[config.mk]
export PLATFORM = asap7
export DESIGN_NAME = cache_flush_seq_flat
export DESIGN_NICKNAME = d
export VERILOG_FILES = /design/src/rtl/cache_flush_seq_if.sv /design/src/rtl/cache_flush_seq.sv /design/src/flat_wrapper.sv
export SDC_FILE = /design/constraint.sdc
export NUM_CORES = 1
export LEC_CHECK = 0
export BUFFER_PORTS_ARGS = -buffer_cell BUFx2_ASAP7_75t_R
export CAP_MARGIN = 40
export CORE_UTILIZATION = 54
export CORNER = BC
export CTS_CLUSTER_DIAMETER = 30
export DETAILED_ROUTE_END_ITERATION = 8
export GPL_TIMING_DRIVEN = 0
export PLACE_DENSITY = 0.86
export SYNTH_ARGS = -nofsm -noshare
export SYNTH_HDL_FRONTEND = slang
export SYNTH_SLANG_ARGS = --single-unit
[constraint.sdc]
# times in ps, capacitances in fF
create_clock -name clk -period 530 [get_ports clk]
set_input_delay 26.5 -clock clk [delete_from_list [all_inputs] [get_ports clk]]
set_output_delay 26.5 -clock clk [all_outputs]
set_load 0.5 [all_outputs]
[src/rtl/cache_flush_seq_if.sv]
`default_nettype none
// ============================================================================
// Module      : cache_flush_seq_if
// Description : MMIO register bus plus the per-cache flush handshake and way
//               masks that connect cache_flush_seq to its bus master and caches.
// Revision    : 1.0 - initial release
// ============================================================================
interface cache_flush_seq_if #(
  parameter int N_CACHES = 2,
  parameter int MAX_WAYS = 8
);

  // MMIO register access
  logic                         wr_en;
  logic [3:0]                   wr_sel;
  logic [31:0]                  wr_data;
  logic [3:0]                   rd_sel;
  logic [31:0]                  rd_data;

  // Cache-side handshake and way-enable masks
  logic [N_CACHES-1:0]          flush_req;
  logic [N_CACHES-1:0]          flush_ack;
  logic [N_CACHES*MAX_WAYS-1:0] way_mask;

  // Bus master / cache side: drives writes, reads and acks
  modport master (
    output wr_en, wr_sel, wr_data, rd_sel, flush_ack,
    input  rd_data, flush_req, way_mask
  );

  // Controller side
  modport slave (
    input  wr_en, wr_sel, wr_data, rd_sel, flush_ack,
    output rd_data, flush_req, way_mask
  );

endinterface
`default_nettype wire

[src/rtl/cache_flush_seq.sv]
`default_nettype none
// ============================================================================
// Module      : cache_flush_seq
// Description : Cache security controller. Holds per-cache way masks, sticky
//               flush-policy bits, and sequences coalesced flush rounds with a
//               per-cache req/ack handshake and a per-round timeout.
// Revision    : 1.0 - initial release
// ============================================================================
module cache_flush_seq #(
  parameter int N_CACHES  = 2,
  parameter int MAX_WAYS  = 8,
  parameter int TIMEOUT_W = 10
) (
  input  logic              clk,
  input  logic              rst_n,
  input  logic              asid_change_pulse,
  input  logic              sfence_global,
  input  logic              lock_i,
  output logic              flush_busy,
  output logic              flush_done,
  cache_flush_seq_if.slave  bus
);

  localparam logic [TIMEOUT_W-1:0] CNT_ONE = TIMEOUT_W'(1);
  localparam logic [TIMEOUT_W-1:0] CNT_MAX = '1;

  typedef enum logic [1:0] {
    S_IDLE  = 2'd0,
    S_FLUSH = 2'd1,
    S_DONE  = 2'd2
  } state_t;

  state_t                state_q, state_d;
  logic [N_CACHES-1:0]   req_q, req_d;
  logic [N_CACHES-1:0]   active_q, active_d;
  logic [N_CACHES-1:0]   pend_q, pend_d;
  logic [N_CACHES-1:0]   tmo_q, tmo_d;
  logic [TIMEOUT_W-1:0]  cnt_q, cnt_d;

  logic                  pol_asid_q;
  logic                  pol_sfence_q;
  logic [MAX_WAYS-1:0]   mask_q [N_CACHES];

  logic                  ctrl_wr;
  logic                  stat_wr;
  logic [N_CACHES-1:0]   force_vec;
  logic [N_CACHES-1:0]   tmo_clr;
  logic [N_CACHES-1:0]   new_ev;
  logic [N_CACHES-1:0]   ack_hit;
  logic [N_CACHES-1:0]   load_set;
  logic [31:0]           rd_mux;
  logic                  unused_wr_bits;

  // --------------------------------------------------------------------------
  // Write decode and event collection
  // --------------------------------------------------------------------------
  assign ctrl_wr   = bus.wr_en && (bus.wr_sel == 4'd0);
  assign stat_wr   = bus.wr_en && (bus.wr_sel == 4'd1);
  assign force_vec = ctrl_wr ? bus.wr_data[N_CACHES-1:0] : '0;
  assign tmo_clr   = stat_wr ? bus.wr_data[N_CACHES-1:0] : '0;

  // Context events hit every cache; forced flushes hit only the written bits.
  assign new_ev = force_vec
                | {N_CACHES{pol_asid_q & asid_change_pulse}}
                | {N_CACHES{pol_sfence_q & sfence_global}};

  // Only acks that match an outstanding request count.
  assign ack_hit  = bus.flush_ack & req_q;
  assign load_set = pend_q | new_ev;

  // Not every write-data bit maps to a register field.
  assign unused_wr_bits = ^bus.wr_data;

  // --------------------------------------------------------------------------
  // Sticky policy bits: can only be set, and only while unlocked
  // --------------------------------------------------------------------------
  // Policy registers set by write-1 when the config lock is released
  always_ff @(posedge clk or negedge rst_n) begin
    if (!rst_n) begin
      pol_asid_q   <= 1'b1;
      pol_sfence_q <= 1'b1;
    end else if (ctrl_wr && !lock_i) begin
      pol_asid_q   <= pol_asid_q   | bus.wr_data[31];
      pol_sfence_q <= pol_sfence_q | bus.wr_data[30];
    end
  end

  // --------------------------------------------------------------------------
  // Way masks: independent of the flush FSM; zero masks are never accepted
  // so a cache always keeps at least one enabled way.
  // --------------------------------------------------------------------------
  for (genvar gi = 0; gi < N_CACHES; gi++) begin : g_way
    // Per-cache mask register updated by an accepted unlocked nonzero write
    always_ff @(posedge clk or negedge rst_n) begin
      if (!rst_n) begin
        mask_q[gi] <= '1;
      end else if (bus.wr_en && (bus.wr_sel == 4'(gi + 2)) && !lock_i &&
                   (bus.wr_data[MAX_WAYS-1:0] != '0)) begin
        mask_q[gi] <= bus.wr_data[MAX_WAYS-1:0];
      end
    end
    assign bus.way_mask[gi*MAX_WAYS +: MAX_WAYS] = mask_q[gi];
  end

  // --------------------------------------------------------------------------
  // Flush sequencer
  // --------------------------------------------------------------------------
  // State and round datapath registers; async reset drops flush_req at once
  always_ff @(posedge clk or negedge rst_n) begin
    if (!rst_n) begin
      state_q  <= S_IDLE;
      req_q    <= '0;
      active_q <= '0;
      pend_q   <= '0;
      tmo_q    <= '0;
      cnt_q    <= '0;
    end else begin
      state_q  <= state_d;
      req_q    <= req_d;
      active_q <= active_d;
      pend_q   <= pend_d;
      tmo_q    <= tmo_d;
      cnt_q    <= cnt_d;
    end
  end

  // Next-state and next-datapath logic for the flush round
  always_comb begin
    state_d  = state_q;
    req_d    = req_q;
    active_d = active_q;
    pend_d   = pend_q;
    cnt_d    = cnt_q;
    // Software clear first so a timeout in the same cycle still sticks.
    tmo_d    = tmo_q & ~tmo_clr;

    case (state_q)
      S_IDLE, S_DONE: begin
        active_d = '0;
        if (load_set != '0) begin
          // Start a round with everything pending plus this cycle's events.
          state_d  = S_FLUSH;
          active_d = load_set;
          req_d    = load_set;
          pend_d   = '0;
          cnt_d    = '0;
        end else begin
          state_d  = S_IDLE;
        end
      end

      S_FLUSH: begin
        // Events during a round are deferred to the next round.
        pend_d = pend_q | new_ev;
        cnt_d  = cnt_q + CNT_ONE;
        req_d  = req_q & ~ack_hit;
        if (req_q == '0) begin
          state_d  = S_DONE;
          active_d = '0;
        end else if (cnt_q == CNT_MAX) begin
          // An ack arriving on the abort cycle still counts as completion.
          tmo_d    = tmo_d | (req_q & ~ack_hit);
          req_d    = '0;
          state_d  = S_DONE;
          active_d = '0;
        end
      end

      default: begin
        state_d  = S_IDLE;
        req_d    = '0;
        active_d = '0;
      end
    endcase
  end

  assign bus.flush_req = req_q;
  assign flush_done    = (state_q == S_DONE);
  assign flush_busy    = (state_q != S_IDLE) || (pend_q != '0);

  // --------------------------------------------------------------------------
  // Register read mux
  // --------------------------------------------------------------------------
  // Combinational read data; unmapped selects read as zero
  always_comb begin
    rd_mux = '0;
    case (bus.rd_sel)
      4'd0: rd_mux = {pol_asid_q, pol_sfence_q, lock_i, 29'b0};
      4'd1: rd_mux = {flush_busy, 7'b0, 8'(active_q), 8'(pend_q), 8'(tmo_q)};
      default: begin
        for (int i = 0; i < N_CACHES; i++) begin
          if (bus.rd_sel == 4'(i + 2)) begin
            rd_mux = 32'(mask_q[i]);
          end
        end
      end
    endcase
  end

  assign bus.rd_data = rd_mux;

endmodule
`default_nettype wire
[src/flat_wrapper.sv]
// flat-port wrapper written by rule: the top's interface ports become plain ports
module cache_flush_seq_flat 
#(
  parameter int N_CACHES  = 2,
  parameter int MAX_WAYS  = 8,
  parameter int TIMEOUT_W = 10
)
  (clk, rst_n, asid_change_pulse, sfence_global, lock_i, flush_busy, flush_done, bus_wr_en, bus_wr_sel, bus_wr_data, bus_rd_sel, bus_flush_ack, bus_rd_data, bus_flush_req, bus_way_mask);
  cache_flush_seq_if #(.N_CACHES(N_CACHES), .MAX_WAYS(MAX_WAYS)) bus_i ();
  input  logic clk;
  input  logic rst_n;
  input  logic asid_change_pulse;
  input  logic sfence_global;
  input  logic lock_i;
  output logic flush_busy;
  output logic flush_done;
  input wire logic [$bits(bus_i.wr_en)-1:0] bus_wr_en;
  input wire logic [$bits(bus_i.wr_sel)-1:0] bus_wr_sel;
  input wire logic [$bits(bus_i.wr_data)-1:0] bus_wr_data;
  input wire logic [$bits(bus_i.rd_sel)-1:0] bus_rd_sel;
  input wire logic [$bits(bus_i.flush_ack)-1:0] bus_flush_ack;
  output wire logic [$bits(bus_i.rd_data)-1:0] bus_rd_data;
  output wire logic [$bits(bus_i.flush_req)-1:0] bus_flush_req;
  output wire logic [$bits(bus_i.way_mask)-1:0] bus_way_mask;
  assign bus_i.wr_en = bus_wr_en;
  assign bus_i.wr_sel = bus_wr_sel;
  assign bus_i.wr_data = bus_wr_data;
  assign bus_i.rd_sel = bus_rd_sel;
  assign bus_i.flush_ack = bus_flush_ack;
  assign bus_rd_data = bus_i.rd_data;
  assign bus_flush_req = bus_i.flush_req;
  assign bus_way_mask = bus_i.way_mask;
  cache_flush_seq #(.N_CACHES(N_CACHES), .MAX_WAYS(MAX_WAYS), .TIMEOUT_W(TIMEOUT_W)) u_core (.clk(clk), .rst_n(rst_n), .asid_change_pulse(asid_change_pulse), .sfence_global(sfence_global), .lock_i(lock_i), .flush_busy(flush_busy), .flush_done(flush_done), .bus(bus_i));
endmodule
* Word-level counts from Yosys, hierarchy flattened
Cells that the tools add are included.
** Word-level totals
- Logic and storage cells :: 81
- Output and inout port bits :: 52
- Flip-flop bits (word level) :: 38
- Input port bits :: 48
** Cells by class
- Reduce and logical (&&, ||, !) cells :: 22
- Equal/unequal tests :: 11
- Add/sub/neg operators :: 1
- Multiplexer cells :: 24
- Bitwise operators :: 13
** Operators with widths (count)
- $pmux 32 s2 :: 1
- $mux 2 :: 14
- $pmux 10 s2 :: 1
- $eq 4x2->1 const B :: 4
- $mux 8 :: 2
- $pmux 2 s2 :: 4
- $add 10x1->10 const B :: 1
- $eq 10x10->1 const B :: 1
- $mux 10 :: 1
- $logic_and 1x1->1 :: 9
- $eq 4x1->1 const B :: 2
- $logic_not 4->1 :: 2
- $or 2x2->2 :: 4
- $reduce_bool 2->1 :: 4
- $reduce_bool 8->1 :: 1
- $and 2x2->2 :: 3
- $logic_not 2->1 :: 2
- $not 2->2 :: 2
- $ne 3x1->1 const B :: 1
- $and 1x1->1 :: 2
- $eq 2x1->1 const B :: 1
- $eq 2x2->1 const B :: 1
- $ne 2x1->1 const B :: 1
- $or 1x1->1 :: 2
- other kinds (5) :: 5

* Depth between registers and ports, before layout
Gate-level depths: netlist of run 1.
- Depth after elaboration :: 9
- Gate-level depth with buffers :: 7
- Gate-level depth less buffers :: 5

* Worst setup path before layout of run 1
Ideal clock, no wire load.
- Path kind :: register to register
- Start point :: register u_core.cnt_q[0]
- End point :: register u_core.cnt_q[7]
- Arrival :: 187.6 ps
- Path buffers :: 1
- Library setup time :: 5.2 ps
- Setup slack :: 337.2 ps
- Clock period less this slack :: 192.8 ps
- Cell stages (with the launch flop) :: 7
- Data required time :: 524.8 ps
- Path through :: DFFASRHQNx1 OR3x1 BUFx6f OR4x1 OA211x2 AO21x1 AO21x2
** Between the ends
- Word-level cells in the longest chain between the ends :: 2
** Ends and longest elaborated chain
- start, declared :: line cache_flush_seq.sv:38 : logic [TIMEOUT_W-1:0] cnt_q, cnt_d;
- start signal, assigned :: line cache_flush_seq.sv:123 : cnt_q <= cnt_d;
- $add 10x1->10 :: line cache_flush_seq.sv:155 : cnt_d = cnt_q + CNT_ONE;
- $pmux 10 s2 :: line cache_flush_seq.sv:137 : case (state_q)
Every way passes these cells.
A chain may end at the register's enable or synchronous reset.

* Final worst setup path of run 1
Ends and elaborated chain as after synthesis.

==> run metrics, run 1 <==
detailed placement HPWL about 540 um; Post-Layout Cell Count 440; crit path launch type flop; Total GRT Usage 0.08810; Die ar. 97.04 um2; via count 2624; arrival time of the worst setup path 242 ps; residual DRC count 0; Cell Area, Synth 33.29 um2; Clock Sinks 38; CP Capture Type flop; RePlAce Congestion roughly 0.55; Congestion Overflow GR 0; outcome complete, no violations; worst hold margin about 1.3 ps; Die Y 9.851 um; Flop pwr share 0.412; pin count of the biggest net entering global routing 39; Post-CTS Setup Bufs 0; Hold Path Class in -> reg; Worst Path Buf+Inv 1; die width 9.851 um; Max clock buf depth 2; worst-path cell chain OR3x1 -> BUFx6f -> OR4x1 -> OA211x2 -> AO21x1 -> AO21x2; most frequent cells in the layout BUFx2, INVx1, DFFASRHQNx1, TIEHIx1; Yosys Warn Count 1; Final WS setup roughly 330 ps; CORE AREA 58.79 um2; FF+latch count, synth 38; Root Buffer BUFx2; Final Slew Violations 0; CP delay by family, top simple AND/OR/NAND/NOR gates; standard-cell rows 28; final setup vio count 0; Comb power frac 0.455; fraction of layout cells with a size suffix above 1 0.3333; switching power total about 0.00016 W; Largest stage delay, worst path around 60 ps; Avg Inst Size Synth 0.1305 um2; Pre-Repair DR Iteration Count 4; Num CTS Buffers 5; Critical Path RT 569 ps; First DRT Iteration DRCs between 70 and 80; antenna viol nets, final 0; worst skew pair latency a little under 40 ps; CTS H-tree depth 2; CTS tree done; number of global-route vias before repair ~2500; Final Hold Fails 0; cells after synthesis approximately 260; TNS Setup 0 ps; P_leak 20.35 nW; placed cell area 41.61 um2; Area growth syn-to-layout 28.52%; Clk pin slew, worst setup/hold paths 26 ps; WL final just under 700 um; PwrDens between 9000 and 10000 mW/mm2; clock skew around 4 ps; relative slew slack 0.5405; IO Port Bufs 60; cell-internal power approximately 0.00024 W; Tcrit/Tclk final 0.3826; dpl cells 424; Clk pwr share 0.133; worst-margin pin slew 147.0 ps; starting density of the core 0.5662; Final Instance Area 42.78 um2; Via-to-Cell Ratio slightly below 6; top achievable clock speed a little under 5 GHz; Worst Path Max Fanout 9; commonest non-fill, non-tap cell in the layout BUFx2; Max VDD drop around 0.0027 V; Nets roughly 430; Diodes inserted 0; Post-Place Setup Slack roughly 330 ps; max_cap viols 0; reg2reg setup slack around 330 ps; critical path class reg -> reg; RSZ-0062 raised after global routing false; DR WL/cell ~1.6 um; io pins 100; Yosys cell types 34; slowest CP cell DFFASRHQNx1; sequential area share after synthesis 0.4328; first-pass GRT wire length 1.120 mm; switching fraction of total power 0.4087; Final min period ~200 ps
[cell usage after synthesis (all sizes together)]
master / number / area, um2
AND2: 4 / 0.3499
AND3: 8 / 0.6998
AND4: 4 / 0.4082
AND5: 2 / 0.4082
AO21: 29 / 2.566
AO22: 4 / 0.5249
AO221: 2 / 0.2916
AOI21: 6 / 0.6998
AOI211: 1 / 0.1750
AOI22: 1 / 0.1458
BUF: 29 / 2.274
DFFASRHQN: 38 / 14.41
INV: 48 / 2.114
NAND2: 7 / 0.6124
NAND3: 1 / 0.1604
NOR2: 27 / 2.362
OA21: 3 / 0.3062
OA211: 4 / 0.4666
OA222: 2 / 0.3499
OAI21: 3 / 0.3499
OAI22: 8 / 1.166
OR2: 1 / 0.08748
OR3: 5 / 0.5686
OR4: 13 / 1.356
OR5: 3 / 0.3499
TIEHI: 1 / 0.04374
TIELO: 1 / 0.04374
[final cells by class]
class	instances	area, um2
Fill cell	302	16.01
Sequential cell	38	14.41
Multi-Input combinational cell	138	14.41
Timing Repair Buffer	68	4.957
Tie cell	55	2.406
Buffer	29	2.274
Inverter	48	2.114
Tap cell	56	1.633
Clock buffer	7	0.5103
Clock inverter	1	0.07290
[sequential cells by signal, summed over array words and instances, names as in the netlist]
signal,cells
u_core.bus.way_mask,16
u_core.cnt_q,10
u_core.active_q,2
u_core.bus.flush_req,2
u_core.pend_q,2
u_core.state_q,2
u_core.tmo_q,2
u_core.pol_asid_q,1
u_core.pol_sfence_q,1
[through the flow]
step,total power [W],utilization
6_report,0.0004032,0.7277
5_1_grt,0.0004181,0.7277
2_1_floorplan,0.0003027,-
4_1_cts,0.0004018,0.7202
3_5_place_dp,0.0003497,0.7078
3_3_place_gp,0.0003463,0.7078
[logic make-up after synthesis]
group,after synthesis,share of synthesized area
flops,38,0.4328
buf+inv,77,0.1318
compound gates,63,0.2116
simple gates,75,0.2212
other cells,2,0.002628
[worst min-delay path: cells and delay by family]
family                 cells  cell delay [ps]
AND/OR/NAND/NOR            2               17
buffers and inverters      1               11
[power groups by stage]
stage | registers [W] | clock network (W) | logic, W
after floorplan | 0.000165 | 0 | 0.000138
after global placement | 0.000168 | 0 | 0.000178
after detailed placement | 0.000169 | 0 | 0.000181
after global routing | 0.000169 | 0.0000568 | 0.000193
after CTS | 0.000166 | 0.0000537 | 0.000182
final | 0.000166 | 0.0000535 | 0.000183
[routing by layer]
metal	share of wire	GRT usage	wire (um)
M2	0.36	0.2052	248
M3	0.46	0.1635	320
M4	0.11	0.01748	77
M5	0.069	0.04770	48
M6	0	0	0
M7	0	0	0
[what timing repair did]
item / 4_1_cts / 5_1_grt
endpoints found under the setup margin: 0 / 0
hold endpoints to repair: 2 / 11
resized for setup: 0 / 0
hold buffers: 2 / 6
[final timing paths]
kind	startpoint	end	cells past startpoint
worst min-delay path	bus_flush_ack[1]	u_core.tmo_q[1]$_DFF_PN0_	3
worst min register to register	u_core.cnt_q[9]$_DFFE_PN0P_	u_core.cnt_q[9]$_DFFE_PN0P_	1
worst max register to register	u_core.cnt_q[0]$_DFFE_PN0P_	u_core.cnt_q[7]$_DFFE_PN0P_	6
worst max-delay path	u_core.cnt_q[0]$_DFFE_PN0P_	u_core.cnt_q[7]$_DFFE_PN0P_	6
min in group asynchronous	rst_n	u_core.tmo_q[0]$_DFF_PN0_	1
max in group asynchronous	rst_n	u_core.bus.way_mask[0]$_DFFE_PN1P_	1
Power figures use the tool's default switching activity.
==> run 2, diff against run 1 <==
Settings changed: ABC_AREA set to 1, CORE_UTILIZATION 54 to 46, PLACE_DENSITY 0.86 to 0.77.
Clock period 530 ps to 160 ps, I/O delays scaled along.
==> run metrics, run 2 <==
RSZ-0062 raised after global routing true (was false); Clk pin slew, worst setup/hold paths 26 ps (about the same); via count 2737 (was 2624); CORE AREA 71.41 um2 (was 58.79 um2); Die Y 10.60 um (was 9.851 um); final setup vio count 21 (was 0); worst skew pair latency 39 ps (about the same); die width 10.60 um (was 9.851 um); fraction of layout cells with a size suffix above 1 0.4209 (was 0.3333); Final min period 175.0 ps; post-synth top area share 0.4239 (was 0.4328); Clk pwr share 0.153 (was 0.133); Num CTS Buffers 5 (unchanged); Main synth FF type DFFASRHQNx1 (unchanged); CTS tree done (unchanged); Comb power frac 0.527 (was 0.455); Via-to-Cell Ratio 5.563 (was 5.964); Final Instance Area 47.98 um2 (was 42.78 um2); Cell Area, Synth 33.99 um2 (was 33.29 um2); placed cell area 42.49 um2 (was 41.61 um2); top achievable clock speed roughly 5.7 GHz; Total GRT Usage 0.08047 (was 0.08810); Nets 477 (was 431); FFs w/ async S/R, synth 1.000 (unchanged); Worst Path Max Fanout 4 (was 9); first-pass GRT wire length 1.179 mm (was 1.120 mm); Tcrit/Tclk final 1.094; IO Port Bufs 60 (unchanged); DR WL/cell 1.470 um (was 1.580 um); io pins 100 (unchanged); top post-synthesis cells by area DFFASRHQNx1, OAI21x1, NOR2x1, AO21x1, INVx1 (was DFFASRHQNx1, AO21x1, NOR2x1, INVx1, BUFx2); PwrDens 32720 mW/mm2 (was 9426 mW/mm2); standard-cell rows 31 (was 28); switching power total 0.0006083 W (was 0.0001648 W); CTS H-tree depth 2 (unchanged); Area growth syn-to-layout 41.18% (was 28.52%); outcome finished with violations (was complete, no violations); TNS Setup -165.6 ps (was 0 ps); cells after synthesis 257 (was 255); First DRT Iteration DRCs 24 (was 76); max reg flops 16 (unchanged); Final Hold Fails 0 (unchanged); Yosys cell types 26 (was 34); starting density of the core 0.4759 (was 0.5662); critical path class reg -> out (was reg -> reg); switching fraction of total power 0.3875 (was 0.4087); Congestion Overflow GR 0 (unchanged); P_leak 24.85 nW (was 20.35 nW); Final WS setup -15.03 ps (was 327.2 ps); detailed placement HPWL 524.8 um (was 540.9 um); max_cap viols 0 (unchanged); FF+latch count, synth 38 (unchanged); top-count cell post-synth INVx1 (unchanged); most frequent cells in the layout BUFx2, DFFASRHQNx1, TIEHIx1 (was BUFx2, INVx1, DFFASRHQNx1, TIEHIx1); relative slew slack 0.5221 (was 0.5405); arrival time of the worst setup path 167 ps (was 242 ps); number of global-route vias before repair 2671 (was 2513); crit path launch type flop (unchanged); Diodes inserted 0 (unchanged); Max VDD drop 0.008472 V (was 0.002683 V); post-synth top area cell DFFASRHQNx1 (unchanged); clock skew 3.599 ps (was 3.942 ps); Critical Path RT 152 ps (was 569 ps); residual DRC count 0 (unchanged); worst-margin pin slew 152.9 ps (was 147.0 ps); Final Slew Violations 0 (unchanged); Root Buffer BUFx2 (unchanged); Yosys Warn Count 1 (unchanged); commonest non-fill, non-tap cell in the layout BUFx2 (unchanged); pin count of the biggest net entering global routing 39 (unchanged); antenna viol nets, final 0 (unchanged); sequential area share after synthesis 0.4239 (was 0.4328); cell-internal power 0.0009616 W (was 0.0002384 W); CP Capture Type output pin (was flop); violated checks setup timing; Avg Inst Size Synth 0.1322 um2 (was 0.1305 um2); WL final 723 um (was 695 um); RePlAce Congestion 0.5566 (was 0.5456); Flop pwr share 0.320 (was 0.412); Max clock buf depth 2 (unchanged); reg2reg setup slack -13 ps (was 327 ps); Die ar. 112.3 um2 (was 97.04 um2); Hold Path Class in -> reg (unchanged); Post-synth top cells INVx1, DFFASRHQNx1, NOR2x1, AO21x1, OAI21x1 (was INVx1, DFFASRHQNx1, AO21x1, NOR2x1, BUFx2); Clock Sinks 38 (unchanged); Pre-Repair DR Iteration Count 2 (was 4)
==> run 2: kinds of logic after synthesis <==
logic type,count (synthesis),share of synthesized area
other,2,0.002574
AND/OR/NAND/NOR,86,0.2587
AO/OA/AOI/OAI,63,0.1982
flip-flops,38,0.4239
buffers and inverters,68,0.1167
==> run 2: worst max-delay path: stages (launching register included) <==
cell         delay, ps
DFFASRHQNx1         45
BUFx6f              16
INVx4                6
OR4x1               27
AO22x1              21
BUFx3               13
==> run 2: layout make-up <==
| class | count | area [um2] |
|---|---|---|
| tie | 55 | 2.406 |
| multi-input combinational | 149 | 15.64 |
| clock buffer | 7 | 0.7727 |
| tap | 62 | 1.808 |
| buffer | 23 | 1.925 |
| fill | 398 | 23.43 |
| timing repair buffer | 113 | 8.835 |
| inverter | 44 | 2.100 |
| sequential | 38 | 14.41 |
| clock inverter | 1 | 0.08748 |
==> run 2: path summary, 6_finish.rpt <==
kind	start	to	cells after the start
max in group asynchronous	rst_n	u_core.bus.way_mask[13]$_DFFE_PN1P_	2
hold / removal	lock_i	u_core.pol_sfence_q$_DFFE_PN1P_	4
setup reg to reg	u_core.cnt_q[0]$_DFFE_PN0P_	u_core.state_q[0]$_DFFE_PN0P_	8
min in group asynchronous	rst_n	u_core.bus.flush_req[0]$_DFFE_PN0P_	2
setup / recovery	u_core.state_q[0]$_DFFE_PN0P_	bus_rd_data[31]	5
hold reg to reg	u_core.active_q[1]$_DFFE_PN0P_	u_core.active_q[1]$_DFFE_PN0P_	1
==> run 2: per-stage QoR <==
| step | cells | util | setup WS (ps) | hold slack [ps] | total power (W) |
|---|---|---|---|---|---|
| after CTS | 488 | 0.6654 | -16.17 | 4.609 | 0.001527 |
| final | 492 | 0.6719 | -15.03 | 5.609 | 0.001570 |
| after detailed placement | 432 | 0.5949 | -28.55 | 22.10 | 0.001166 |
| after global placement | 432 | 0.5949 | -26.06 | 21.90 | 0.001156 |
| after floorplan | 310 | - | -17.68 | -17.79 | 0.001017 |
| after global routing | 492 | 0.6719 | -20.60 | 4.488 | 0.001624 |
==> run 2: timing repair <==
action | CTS | global route
gates cloned | 1 | 0
pin swaps | 20 | 5
resized for setup | 11 | 7
endpoints found under the setup margin | 22 | 22
hold buffers | 30 | 0
hold endpoints to repair | 40 | 0
setup buffers | 17 | 5
==> run 2: power groups by stage <==
stage | Clock, W | Combinational [W] | Sequential, W
2_1_floorplan | 0 | 0.000511 | 0.000506
3_3_place_gp | 0 | 0.000642 | 0.000514
3_5_place_dp | 0 | 0.000649 | 0.000517
4_1_cts | 0.000243 | 0.000782 | 0.000501
5_1_grt | 0.000252 | 0.000863 | 0.000508
6_report | 0.000240 | 0.000827 | 0.000502
==> run 2: layer usage <==
metal / vias up / wire length, um / track usage / share of wire
M2: 1423 / 237 / 0.1609 / 0.33
M3: 175 / 364 / 0.1721 / 0.50
M1: 1089 / - / - / -
M5: 0 / 42 / 0.03322 / 0.058
M6: 0 / 0 / 0 / 0
M4: 50 / 78 / 0.02612 / 0.11
M7: - / 0 / 0 / 0
==> run 3, diff against run 2 <==
Settings changed: ABC_AREA 1 to unset, PLACE_DENSITY 0.77 to 0.78.
==> run metrics, run 3 (synthesized netlist as in run 1, its figures left out) <==
CP Capture Type flop (was output pin); fraction of layout cells with a size suffix above 1 0.4098 (was 0.4209); crit path launch type flop (unchanged); Tcrit/Tclk final 1.173 (was 1.094); Clock Sinks 38 (unchanged); Hold Path Class in -> async (was in -> reg); CTS tree done (unchanged); Congestion Overflow GR 0 (unchanged); Die ar. 110.4 um2 (was 112.3 um2); CTS H-tree depth 2 (unchanged); Final Hold Fails 0 (unchanged); Area growth syn-to-layout 41.74% (was 41.18%); antenna viol nets, final 0 (unchanged); Final Slew Violations 0 (unchanged); starting density of the core 0.4691 (was 0.4759); Max VDD drop 0.008487 V (was 0.008472 V); post-route core utilization 0.6649 (was 0.6719); critical path class reg -> reg (was reg -> out); io pins 100 (unchanged); via count 2876 (was 2737); CORE AREA 70.96 um2 (was 71.41 um2); RSZ-0062 raised after global routing true (unchanged); Nets 475 (was 477); First DRT Iteration DRCs 54 (was 24); die width 10.51 um (was 10.60 um); DR WL/cell 1.534 um (was 1.470 um); Critical Path RT 186 ps (was 152 ps); wl on M2 265 um (was 237 um); P_leak 24.86 nW (was 24.85 nW); most frequent cells in the layout BUFx2, INVx1, DFFASRHQNx1, TIEHIx1 (was BUFx2, DFFASRHQNx1, TIEHIx1); detailed placement HPWL 561.3 um (was 524.8 um); Sequential Area 14.41 um2 (unchanged); max_cap viols 0 (unchanged); Total GRT Usage 0.08503 (was 0.08047); Die Y 10.51 um (was 10.60 um); number of global-route vias before repair 2814 (was 2671); final setup vio count 15 (was 21); fill count 379 (was 398); Max clock buf depth 2 (unchanged); residual DRC count 0 (unchanged); top achievable clock speed 5.328 GHz (was 5.713 GHz); Root Buffer BUFx2 (unchanged); Final WS setup -27.68 ps (was -15.03 ps); arrival time of the worst setup path 214 ps (was 167 ps); outcome finished with violations (unchanged); Worst Path Max Fanout 6 (was 4); violated checks setup timing (unchanged); worst skew pair latency 38 ps (was 39 ps); first-pass GRT wire length 1.232 mm (was 1.179 mm); Clk pin slew, worst setup/hold paths 25 ps (was 26 ps); Final Instance Area 47.18 um2 (was 47.98 um2); clock skew 3.366 ps (was 3.599 ps); IO Port Bufs 60 (unchanged); PwrDens 32280 mW/mm2 (was 32720 mW/mm2); pin count of the biggest net entering global routing 39 (unchanged); WL final 750 um (was 723 um); Num CTS Buffers 5 (unchanged); Power, Total 0.001523 W (was 0.001570 W); DR WL M4 80 um (was 78 um); placed cell area 42.01 um2 (was 42.49 um2); Diodes inserted 0 (unchanged); worst-margin pin slew 151.1 ps (was 152.9 ps); Pre-Repair DR Iteration Count 5 (was 2); reg2reg setup slack -28 ps (was -13 ps); max reg flops 16 (unchanged); standard-cell rows 31 (unchanged); RePlAce Congestion 0.5505 (was 0.5566); Final min period 187.7 ps (was 175.0 ps); dpl cells 430 (was 432); footprint of the multi-input gates 14.52 um2 (was 15.64 um2); relative slew slack 0.5278 (was 0.5221); commonest non-fill, non-tap cell in the layout BUFx2 (unchanged); TNS Setup -240.6 ps (was -165.6 ps); DR WL M3 350 um (was 364 um); Via-to-Cell Ratio 5.881 (was 5.563); Post-Layout Cell Count 489 (was 492)
-- run 3: worst max-delay path, cell delays in order, from the launching register on --
cell and delay (ps):
DFFASRHQNx1 53, OR5x1 40, OR4x2 42, OR4x1 30, NAND2x1 9
-- run 3: per-stage QoR --
stage / hold slack (ps) / setup WS (ps)
floorplan: -17.79 / -27.40
global route: 2.499 / -32.40
detailed placement: 23.89 / -34.55
global placement: 23.84 / -33.43
CTS: 0.3545 / -24.58
finish: 1.457 / -27.68
-- run 3: what timing repair did --
item / 4_1_cts / 5_1_grt
setup buffers: 22 / 4
setup endpoints to repair: 19 / 18
hold buffers: 26 / 1
resized for setup: 5 / 7
hold endpoints to repair: 42 / 2
pin swaps: 12 / 8
gates cloned: 0 / 0
-- run 3: final timing paths --
path / start / to / depth (start not counted)
worst min register to register: u_core.cnt_q[9]$_DFFE_PN0P_ / u_core.cnt_q[9]$_DFFE_PN0P_ / 1
max in group asynchronous: rst_n / u_core.bus.way_mask[1]$_DFFE_PN1P_ / 2
min in group clk: bus_wr_data[31] / u_core.pol_asid_q$_DFFE_PN1P_ / 4
worst max-delay path: u_core.cnt_q[5]$_DFFE_PN0P_ / u_core.tmo_q[1]$_DFF_PN0_ / 4
worst max register to register: u_core.cnt_q[5]$_DFFE_PN0P_ / u_core.tmo_q[1]$_DFF_PN0_ / 4
worst min-delay path: rst_n / u_core.cnt_q[7]$_DFFE_PN0P_ / 2
-- run 3: cell type report --
| type | instances | share of cell area |
|---|---|---|
| multi-input cells | 138 | 0.3078 |
| flip-flops and latches | 38 | 0.3053 |
| repair buffers | 112 | 0.1863 |
| plain buffers | 29 | 0.05161 |
| tie cells | 55 | 0.05099 |
| inverters | 48 | 0.04666 |
| well taps | 62 | 0.03832 |
| clock buffers | 6 | 0.01143 |
| clock inverters | 1 | 0.001545 |
-- run 3: per-layer routing --
metal	share of wire	vias up	GRT usage
M2	0.35	1490	0.1872
M6	0	0	0
M3	0.47	209	0.1634
M1	-	1127	-
M7	0	-	0
M5	0.071	0	0.04359
M4	0.11	50	0.02388
-- run 3: report_power, final --
part | total (W) | internal [W] | leakage, nW | switching (W)
Clock | 0.000188 | 0.0000738 | 0.419 | 0.000114
Combinational | 0.000801 | 0.000427 | 20.1 | 0.000374
Sequential | 0.000534 | 0.000436 | 4.31 | 0.0000980
